[src/rtl/mult_approx_pkg.sv]
// Shared types and constants for the 4 x N shift-accumulate multiplier family.
`timescale 1ns/1ps
package mult_approx_pkg;

    localparam int A_WIDTH    = 4;
    localparam int PP_B_WIDTH = 2;
    localparam int PP_WIDTH   = 6;

    typedef enum logic [1:0] {
        IDLE = 2'd0,
        RUN  = 2'd1,
        DONE = 2'd2
    } state_t;

    function automatic int clog2(input int value);
        int result;
        int v;
        result = 0;
        v = value - 1;
        while (v > 0) begin
            result = result + 1;
            v = v >> 1;
        end
        return result;
    endfunction

endpackage

[src/rtl/mult_4xn_seq_accum.sv]
// Sequential 4 x B_WIDTH multiplier controller: feeds 2-bit slices to an external
// 4x2 partial-product unit and accumulates its returned product, LSB slice first.
//   state | meaning
//   IDLE  | waiting for operands, in_ready high
//   RUN   | one multiplier slice per cycle, N cycles
//   DONE  | result held on out_prod until out_ready
`timescale 1ns/1ps
module mult_4xn_seq_accum
    import mult_approx_pkg::*;
#(
    parameter int B_WIDTH = 8,
    localparam int ACC_WIDTH = A_WIDTH + B_WIDTH
) (
    input  logic                  clk,
    input  logic                  rst,
    input  logic                  in_valid,
    output logic                  in_ready,
    input  logic [A_WIDTH-1:0]    in_a,
    input  logic [B_WIDTH-1:0]    in_b,
    output logic [A_WIDTH-1:0]    pp_a,
    output logic [PP_B_WIDTH-1:0] pp_b,
    input  logic [PP_WIDTH-1:0]   pp_prod,
    output logic                  out_valid,
    input  logic                  out_ready,
    output logic [ACC_WIDTH-1:0]  out_prod,
    output logic                  busy
);

    localparam int N         = B_WIDTH / 2;
    localparam int CNT_WIDTH = (clog2(N) < 1) ? 1 : clog2(N);
    localparam logic [CNT_WIDTH-1:0] LAST_SLICE = CNT_WIDTH'(N - 1);

    state_t                 state;
    state_t                 state_next;
    logic [A_WIDTH-1:0]     a_reg;
    logic [B_WIDTH-1:0]     b_reg;
    logic [ACC_WIDTH-1:0]   acc;
    logic [CNT_WIDTH-1:0]   cnt;
    logic [ACC_WIDTH-1:0]   pp_shifted;

    always_ff @(posedge clk) begin
        if (rst) begin
            state <= IDLE;
        end else begin
            state <= state_next;
        end
    end

    always_comb begin
        state_next = state;
        case (state)
            IDLE:    if (in_valid)         state_next = RUN;
            RUN:     if (cnt == LAST_SLICE) state_next = DONE;
            DONE:    if (out_ready)        state_next = IDLE;
            default:                       state_next = IDLE;
        endcase
    end

    // Handshake outputs are masked during reset so an aborted result never shows.
    always_comb begin
        in_ready  = (state == IDLE) && !rst;
        out_valid = (state == DONE) && !rst;
        busy      = (state != IDLE) && !rst;
        pp_a      = a_reg;
        pp_b      = (state == RUN) ? b_reg[PP_B_WIDTH-1:0] : '0;
        out_prod  = acc;
    end

    // Slice weight is 4^cnt, i.e. a left shift by 2*cnt; overflow wraps silently.
    assign pp_shifted = ACC_WIDTH'(pp_prod) << {cnt, 1'b0};

    always_ff @(posedge clk) begin
        if (rst) begin
            a_reg <= '0;
            b_reg <= '0;
            acc   <= '0;
            cnt   <= '0;
        end else begin
            case (state)
                IDLE: begin
                    if (in_valid) begin
                        a_reg <= in_a;
                        b_reg <= in_b;
                        acc   <= '0;
                        cnt   <= '0;
                    end
                end
                RUN: begin
                    acc   <= acc + pp_shifted;
                    b_reg <= b_reg >> PP_B_WIDTH;
                    cnt   <= (cnt == LAST_SLICE) ? '0 : cnt + 1'b1;
                end
                default: begin
                end
            endcase
        end
    end

endmodule

[config.mk]
export PLATFORM = ihp-sg13g2
export DESIGN_NAME = mult_4xn_seq_accum
export DESIGN_NICKNAME = d
export VERILOG_FILES = /design/src/rtl/mult_approx_pkg.sv /design/src/rtl/mult_4xn_seq_accum.sv
export SDC_FILE = /design/constraint.sdc
export NUM_CORES = 1
export LEC_CHECK = 0
export BUFFER_PORTS_ARGS = -buffer_cell sg13g2_buf_2
export CAP_MARGIN = 10
export CORE_UTILIZATION = 55
export DETAILED_ROUTE_END_ITERATION = 16
export GPL_ROUTABILITY_DRIVEN = 0
export MAX_ROUTING_LAYER = Metal4
export PLACE_DENSITY_LB_ADDON = 0.12
export SLEW_MARGIN = 0
export SYNTH_ARGS = -nofsm -noshare
export SYNTH_HDL_FRONTEND = slang
export SYNTH_SLANG_ARGS = --single-unit
[constraint.sdc]
create_clock -name clk -period 2 [get_ports clk]
set_input_delay 0.1 -clock clk [delete_from_list [all_inputs] [get_ports clk]]
set_output_delay 0.1 -clock clk [all_outputs]
set_load 0.02 [all_outputs]
==> results of run 1 <==
per-layer routing:
layer,vias to the layer above,share of wire,track usage
Metal5,-,0,-
Metal4,0,0.022,0.000686
Metal3,40,0.41,0.105
Metal2,842,0.56,0.198
Metal1,1135,-,-
worst max path at each step:
stage,start,endpoint,slack [ns]
2_1_floorplan,cnt[1],out_prod[8],0.22
3_3_place_gp,cnt[0],out_prod[8],0.18
3_5_place_dp,cnt[0],out_prod[8],0.12
4_1_cts,cnt[0],out_prod[8],0.1
5_1_grt,cnt[1],out_prod[8],0.009
6_report,cnt[0],out_prod[8],0.16
stage by stage:
| stage | cells | setup slack (ns) | area [um2] |
|---|---|---|---|
| after floorplan | 312 | 0.217 | 3960 |
| after global placement | 360 | 0.180 | 4330 |
| after detailed placement | 360 | 0.118 | 4330 |
| after CTS | 365 | 0.0972 | 4400 |
| after global routing | 365 | 0.00885 | 4410 |
| final | 365 | 0.157 | 4410 |
final cells by class:
class	count	area, um2	area share
clock buffers	5	72.6	0.0165
multi-input cells	228	2150	0.487
flip-flops and latches	28	1370	0.312
repair buffers	63	539	0.122
tie cells	28	203	0.0461
inverters	13	70.8	0.0161
cell usage in the layout, fill, tap and decap left out, drive strengths merged, types with 5 or more instances in the layout:
master   n
buf     68
a22oi   15
a21oi   31
nor2b    5
nand3    6
nor2    45
tiehi   28
nand2   35
and2    13
nor3    11
dfrbpq  28
inv     13
a221oi   6
nand2b   8
o21ai   22
nor4     5
worst max-delay path: stages (launching register included):
cell      delay, ns
dfrbpq_2       0.22
buf_2          0.11
inv_1          0.06
a221oi_1       0.22
nor4_1         0.12
nor4_2         0.21
buf_2          0.14
o21ai_1        0.10
nor3_2         0.11
or2_1          0.11
xnor2_1        0.10
a21o_1         0.13
and3_1         0.11
logic make-up after synthesis:
family	after synthesis
AOI/OAI and AO/OA	76
DFF	28
muxes	4
and+or+nand+nor	140
other	1
buffers and inverters	28
xor gates and xnor gates	8
where the power goes:
group	total, mW	internal, mW	switching [mW]
clock network	0.211	0.0927	0.118
registers	0.805	0.790	0.0149
logic	0.197	0.0777	0.119
timing repair:
action                                  4_1_cts  5_1_grt
setup buffers                                 0        0
endpoints found under the setup margin        0        4
hold buffers                                  0        0
resized for setup                             0        4
==> summary.txt, run 1 <==
Min Hold Slack = 0.0685 ns
Mapped Area = 3770 um2
Max-fanout violation count = 0
R2R setup slack = 0.16 ns
Core Util, Final = 0.676
I/O pin total = 43
RSZ-0062 raised after global routing = false
Largest register FFs = 12
Slew Limit Fails = 0
Power per cell area = 275 nW/um2
Endpoints failing setup = 0
Clock Root Buffer = buf_4
H-Tree Depth = 2
Leakage power = 146 nW
Synth cell types = 34
Req. time, crit path = 2.09 ns
Drt pass-1 iters = 4
Worst-skew pair later-pin latency = 0.20 ns
Die area = 13,900 um2
Vias in the first global route = 2,012
Worst Min Path Start = in_a[1]
Die Span Y = 118 um
Final clock period utilization by the worst path = 0.921
Tot GR Track Use = 0.102
Worst-path clk slew = 0.05 ns
Antenna cells = 0
Routed vias/inst = 5.53
Crit path launch type = register
Worst slew pin tran = 0.404 ns
Number of max-cap violations = 0
Setup CP Type = register to register
Routed wire length = 7160 um
Metal4 WL = 157 um
Wire length on Metal2 = 4040 um
Final HPWL DP = 5760 um
Synth Area per Inst = 13.2 um2
Largest net degree at the start of global routing = 9
Area share of and/or/nand/nor cells after synthesis = 0.318
Metal3 wire length = 2960 um
Worst EP arrival = 1.93 ns
First-pass GRT wire length = 11,700 um
TAP cells = 0
Final hold vios = 0
Reg2Reg Depth = 12
Synth warn = 1
Width of the die = 118 um
Main combinational cell family by area after synthesis = simple AND/OR/NAND/NOR gates
Worst Skew = 0.00507 ns
IO buf count = 42
Final nets = 389
Hold Crit Depth = 3
F_max = 543 MHz
XOR/XNOR Fraction of Synth Area = 0.0308
Min-Delay Endpoint = pp_a[1]
Hold WC Path Type = primary input to register
Cells after synthesis = 285
RR Startpoint = cnt[0]
Slew HR = 0.839
Total vias in the final route = 2,017
Worst-case clock buffer depth = 2
Final-layout fill cell count = 366
Post-synthesis compound-gate area fraction = 0.201
Clock sink count = 28
Multiplexer share of the synthesized area = 0.0202
Count leader, synth = nor2_1
Main area contributors after synthesis = dfrbpq_1 36%, nor2_1 8.7%, a21oi_1 7.5%, nand2_1 6.7%, o21ai_1 5.3%
Synth Register Bits = 28
Initial antenna violation count = 0
Cts bufs inserted = 5
Synth top cells by count = 45 x nor2_1, 35 x nand2_1, 31 x a21oi_1
Status = finished, final reports clean
IR Drop Worst-Case VDD = 0.00281 V
Fin crit period = 1.84 ns
Gr ovfl total = 0
Area grow syn2layout = 16.9%
Power, Total = 1.21 mW
Crit-path max FO = 7
Core footprint = 6520 um2
Post-synth top area share = 0.364
CP endpoint kind = register
DRC viols = 0
Synth area leader = dfrbpq_1
Core Rows = 21
Final ANT Viol Nets = 0
Worst r2r dst = out_prod[8]
Top_reg_cell synth = dfrbpq_1
Share of cells above drive strength 1 = 0.164
Seq/Total Area, Yosys = 0.364
DR WL/cell = 19.6 um
TritonCTS clock tree = done
DRT iter0 DRCs = 133
Final TNS setup = 0 ns
Initial core utilization = 0.578
No activity file was read; power rests on OpenSTA's default activity.
==> inputs of run 2 (changes only) <==
--- a/config.mk
+++ b/config.mk
@@ -7,7 +7,9 @@
 export LEC_CHECK = 0
 export BUFFER_PORTS_ARGS = -buffer_cell sg13g2_buf_2
 export CAP_MARGIN = 10
-export CORE_UTILIZATION = 55
+export CELL_PAD_IN_SITES_DETAIL_PLACEMENT = 0
+export CELL_PAD_IN_SITES_GLOBAL_PLACEMENT = 1
+export CORE_UTILIZATION = 43
 export DETAILED_ROUTE_END_ITERATION = 16
 export GPL_ROUTABILITY_DRIVEN = 0
 export MAX_ROUTING_LAYER = Metal4
==> run 2 against run 1 <==
  * Critical path depth shrank 2
  * Flip-flop and latch count is the same
  * Utilization shrank 15 points
  * Clock skew grew 0.00054 ns
  * Total power grew 0.32%
  * Clock power is essentially flat
  * Largest cell class unchanged
  * Sequential share of layout area is essentially flat
  * Count of clock-buffer cells in the layout is the same
  * Critical endpoint unchanged
  * Critical path type unchanged
  * Fmax shrank 1.6%
  * Cell count is the same
==> summary.txt, run 2 (same netlist as run 1, synthesis figures left out) <==
Status = finished, final reports clean (unchanged)
R2R setup slack = 0.13 ns (was 0.16 ns)
Gr ovfl total = 0 (unchanged)
Setup slack at placement = 0.109 ns (was 0.118 ns)
TAP cells = 0 (unchanged)
Cts hold-fix bufs = 0 (unchanged)
TritonCTS clock tree = done (unchanged)
IO buf count = 42 (unchanged)
Wire length on Metal2 = 4160 um (was 4040 um)
Crit-path max FO = 6 (was 7)
Hold WC Path Type = primary input to register (unchanged)
Final TNS setup = 0 ns (unchanged)
Initial core utilization = 0.446 (was 0.578)
Most common cell after layout, fill and taps aside = nor2_1
Req. time, crit path = 2.09 ns (about the same)
Final ANT Viol Nets = 0 (unchanged)
Worst-path clk slew = 0.05 ns (about the same)
Worst Slack Setup Final = 0.126 ns (was 0.157 ns)
Die Span Y = 129 um (was 118 um)
Number of max-cap violations = 0 (unchanged)
Worst slew pin tran = 0.439 ns (was 0.404 ns)
Area grow syn2layout = 17.0% (was 16.9%)
F_max = 534 MHz (was 543 MHz)
Worst-case clock buffer depth = 2 (unchanged)
Fin crit period = 1.87 ns (was 1.84 ns)
First-pass GRT wire length = 12,100 um (was 11,700 um)
DRC viols = 0 (unchanged)
Share of cells above drive strength 1 = 0.162 (was 0.164)
Worst EP arrival = 1.96 ns (was 1.93 ns)
Tot GR Track Use = 0.0895 (was 0.102)
Power, Total = 1.22 mW (was 1.21 mW)
Max-fanout violation count = 0 (unchanged)
Min Hold Slack = 0.0566 ns (was 0.0685 ns)
Final nets = 389 (unchanged)
Clock Root Buffer = buf_4 (unchanged)
Clock sink count = 28 (unchanged)
Routed wire length = 7470 um (was 7160 um)
Worst Skew = 0.00561 ns (was 0.00507 ns)
Leakage power = 267 nW (was 146 nW)
Largest register FFs = 12 (unchanged)
Routed vias/inst = 5.58 (was 5.53)
Largest net degree at the start of global routing = 9 (unchanged)
Metal4 WL = 105 um (was 157 um)
Worst-skew pair later-pin latency = 0.20 ns (about the same)
Initial antenna violation count = 0 (unchanged)
Total vias in the final route = 2,035 (was 2,017)
IR Drop Worst-Case VDD = 0.00467 V (was 0.00281 V)
Setup CP Type = register to register (unchanged)
Power per cell area = 276 nW/um2 (was 275 nW/um2)
I/O pin total = 43 (unchanged)
Slew Limit Fails = 0 (unchanged)
Vias in the first global route = 2,066 (was 2,012)
Commonest cells after routing, fill and taps aside = 45 x nor2_1, 43 x buf_2, 35 x nand2_1, 31 x a21oi_1, 28 x tiehi (was 45 x nor2_1, 45 x buf_2, 35 x nand2_1, 31 x a21oi_1, 28 x tiehi)
DRT iter0 DRCs = 71 (was 133)
Final clock period utilization by the worst path = 0.937 (was 0.921)
Core footprint = 8450 um2 (was 6520 um2)
Cts bufs inserted = 5 (unchanged)
Width of the die = 129 um (was 118 um)
Final hold vios = 0 (unchanged)
Core Rows = 24 (was 21)
Metal3 wire length = 3210 um (was 2960 um)
CP endpoint kind = register (unchanged)
Die area = 16,500 um2 (was 13,900 um2)
Crit path launch type = register (unchanged)
Endpoints failing setup = 0 (unchanged)
Slew HR = 0.825 (was 0.839)
Drt pass-1 iters = 4 (unchanged)
Final HPWL DP = 5900 um (was 5760 um)
Antenna cells = 0 (unchanged)
DR WL/cell = 20.5 um (was 19.6 um)
H-Tree Depth = 2 (unchanged)
run 2: per-layer routing:
layer | vias up | track usage | part of all wire
Metal1 | 1137 | - | -
Metal2 | 868 | 0.158 | 0.56
Metal3 | 30 | 0.105 | 0.43
Metal4 | 0 | 0.000866 | 0.014
Metal5 | - | - | 0
run 2: path summary, 6_finish.rpt:
kind                start     endpoint  cells after the start
hold reg to reg   pp_a[3]      pp_a[3]                      2
setup reg to reg   cnt[1]  out_prod[8]                     10
setup / recovery   cnt[1]  out_prod[8]                     10
hold / removal        rst     b_reg[0]                      2
run 2: through the flow:
step	utilization	std cells	instance area, um2
final	0.522	365	4410
after floorplan	-	312	3960
after global placement	0.509	356	4300
after detailed placement	0.509	356	4300
after global routing	0.522	365	4410
after CTS	0.518	361	4370
run 2: power breakdown:
part / switching (mW) / internal [mW] / total, mW
Combinational: 0.120 / 0.0782 / 0.198
Clock: 0.121 / 0.0928 / 0.214
Sequential: 0.0154 / 0.789 / 0.804
run 2: critical path, stage by stage, from the launching register on:
cell,delay [ns]
dfrbpq_2,0.22
mux2_1,0.19
a221oi_1,0.24
nor4_1,0.12
nor4_2,0.20
a221oi_1,0.16
nor3_2,0.14
or2_1,0.13
xnor2_1,0.11
a21o_1,0.13
and3_1,0.11
run 2: final cells by class:
type                            count  area (um2)
Multi-Input combinational cell    228        2150
Clock buffer                        5        72.6
Inverter                           13        70.8
Sequential cell                    28        1370
Fill cell                         512        4040
Timing Repair Buffer               63         543
Tie cell                           28         203
run 2: timing repair:
action	4_1_cts	5_1_grt
resized for setup	0	3
setup buffers	0	4
hold endpoints to repair	0	0
setup endpoints to repair	0	5
==> inputs of run 3 (changes only) <==
--- a/config.mk
+++ b/config.mk
@@ -9,6 +9,7 @@
 export CAP_MARGIN = 10
 export CELL_PAD_IN_SITES_DETAIL_PLACEMENT = 0
 export CELL_PAD_IN_SITES_GLOBAL_PLACEMENT = 1
+export CORE_MARGIN = 24
 export CORE_UTILIZATION = 43
 export DETAILED_ROUTE_END_ITERATION = 16
 export GPL_ROUTABILITY_DRIVEN = 0
==> run 3 against run 2 <==
  * Count of clock-buffer cells in the layout unchanged
  * Cell count down 0.55%
  * Critical endpoint unchanged
  * Flip-flop and latch count stayed put
  * Critical path type unchanged
  * Total power up 0.10%
  * Die area grew 21%
==> summary.txt, run 3 (same netlist as run 1, synthesis figures left out) <==
Status = finished, final reports clean (unchanged)
Crit-path max FO = 8 (was 6)
Worst-skew pair later-pin latency = 0.20 ns (about the same)
Worst Slack Setup Final = 0.147 ns (was 0.126 ns)
Number of max-cap violations = 0 (unchanged)
CP endpoint kind = register (unchanged)
Initial core utilization = 0.444 (was 0.446)
Clock sink count = 28 (unchanged)
Crit path from = cnt[0] (was cnt[1])
Commonest cells after routing, fill and taps aside = 45 x nor2_1, 43 x buf_2, 35 x nand2_1, 31 x a21oi_1, 28 x tiehi (unchanged)
DR WL/cell = 21.0 um (was 20.5 um)
Metal3 wire length = 3360 um (was 3210 um)
Max-fanout violation count = 0 (unchanged)
TritonCTS clock tree = done (unchanged)
Core Rows = 24 (unchanged)
Crit path max-delay family = simple AND/OR/NAND/NOR gates (unchanged)
Final HPWL DP = 6090 um (was 5900 um)
Final clock period utilization by the worst path = 0.926 (was 0.937)
Worst Skew = 0.00465 ns (was 0.00561 ns)
Core Util, Final = 0.517 (was 0.522)
Largest register FFs = 12 (unchanged)
DRC viols = 0 (unchanged)
H-Tree Depth = 2 (unchanged)
Hold WC Path Type = primary input to register (unchanged)
Power per cell area = 277 nW/um2 (was 276 nW/um2)
Fin crit period = 1.85 ns (was 1.87 ns)
Antenna cells = 0 (unchanged)
Worst-path cell chain = buf_1 > mux2_2 > nand2b_1 > nor4_1 > nor4_2 > a221oi_1 > nor3_2 > or2_1 > xnor2_1 > a21o_1 > and3_1 (was mux2_1 > a221oi_1 > nor4_1 > nor4_2 > a221oi_1 > nor3_2 > or2_1 > xnor2_1 > a21o_1 > and3_1)
Die area = 20,100 um2 (was 16,500 um2)
F_max = 540 MHz (was 534 MHz)
Endpoints failing setup = 0 (unchanged)
Setup slack at placement = 0.118 ns (was 0.109 ns)
I/O pin total = 43 (unchanged)
Cts bufs inserted = 5 (unchanged)
Worst EP arrival = 1.94 ns (was 1.96 ns)
Worst-path clk slew = 0.05 ns (about the same)
Setup CP Type = register to register (unchanged)
RSZ-0062 raised after global routing = true
IR Drop Worst-Case VDD = 0.00406 V (was 0.00467 V)
Core footprint = 8490 um2 (was 8450 um2)
Slew HR = 0.833 (was 0.825)
Vias in the first global route = 2,099 (was 2,066)
Most common cell after layout, fill and taps aside = nor2_1 (unchanged)
CP bufs+invs = 1 (was 0)
Final ANT Viol Nets = 0 (unchanged)
DRT iter0 DRCs = 103 (was 71)
Worst-case clock buffer depth = 2 (unchanged)
Width of the die = 142 um (was 129 um)
Leakage power = 269 nW (was 267 nW)
Share of cells above drive strength 1 = 0.160 (was 0.162)
Tot GR Track Use = 0.0747 (was 0.0895)
Final nets = 387 (was 389)
Worst Min Path Start = in_a[0] (was rst)
RR Startpoint = cnt[0] (was cnt[1])
Total vias in the final route = 2,008 (was 2,035)
CP peak stage delay = 0.26 ns (was 0.24 ns)
Clock Root Buffer = buf_4 (unchanged)
Routed vias/inst = 5.53 (was 5.58)
Initial antenna violation count = 0 (unchanged)
Gr ovfl total = 0 (unchanged)
Slew Limit Fails = 0 (unchanged)
Wire length on Metal2 = 4090 um (was 4160 um)
First-pass GRT wire length = 12,400 um (was 12,100 um)
Crit path launch type = register (unchanged)
IO buf count = 42 (unchanged)
Worst slew pin tran = 0.418 ns (was 0.439 ns)
Final hold vios = 0 (unchanged)
Area grow syn2layout = 16.5% (was 17.0%)
Largest net degree at the start of global routing = 9 (unchanged)
Routed wire length = 7610 um (was 7470 um)
Metal4 WL = 163 um (was 105 um)
Worst path slowest cell = dfrbpq_1 (was a221oi_1)
Die Span Y = 142 um (was 129 um)
Drt pass-1 iters = 4 (unchanged)
TAP cells = 0 (unchanged)
Req. time, crit path = 2.09 ns (about the same)
==> run 3: layout make-up <==
cell class | count | area (um2)
Tie cell | 28 | 203
Clock buffer | 5 | 72.6
Multi-Input combinational cell | 228 | 2150
Sequential cell | 28 | 1370
Inverter | 13 | 70.8
Timing Repair Buffer | 61 | 521
Fill cell | 527 | 4100
==> run 3: report_power, final <==
part / total (mW) / internal [mW] / switching (mW)
combinational: 0.195 / 0.0768 / 0.119
sequential: 0.804 / 0.789 / 0.0154
clock: 0.218 / 0.0928 / 0.125
==> run 3: through the flow <==
| step | instances | hold WS, ns | setup TNS [ns] | area [um2] | power [mW] |
|---|---|---|---|---|---|
| after detailed placement | 357 | 0.275 | 0 | 4310 | 1.01 |
| final | 363 | 0.0665 | 0 | 4390 | 1.22 |
| after floorplan | 312 | 0.206 | 0 | 3960 | 0.953 |
| after global placement | 357 | 0.272 | 0 | 4310 | 1.01 |
| after global routing | 363 | 0.0497 | -0.0441 | 4390 | 1.28 |
| after CTS | 362 | 0.0611 | 0 | 4380 | 1.23 |
==> run 3: path summary, 6_finish.rpt <==
check,depth (start not counted),slack (ns),end
setup / recovery,11,0.15,out_prod[8]
hold / removal,3,0.07,pp_a[0]
hold reg to reg,2,0.31,pp_a[3]
setup reg to reg,11,0.15,out_prod[8]
==> run 3: worst min-delay path: cells and delay by family <==
| kind | cells | cell delay, ns |
|---|---|---|
| AO/OA/AOI/OAI | 1 | 0.05 |
| buffers and inverters | 1 | 0.06 |
| AND/OR/NAND/NOR | 1 | 0.03 |
==> run 3: metal layers <==
metal	global-route usage	share of wire
Metal2	0.128	0.54
Metal4	0	0.021
Metal3	0.0911	0.44
Metal5	-	0
==> run 3: repair_timing <==
action                     in CTS  in global routing
setup buffers                   0                  1
setup endpoints to repair       0                  5
gates resized for setup         0                  1
hold buffers                    0                  0
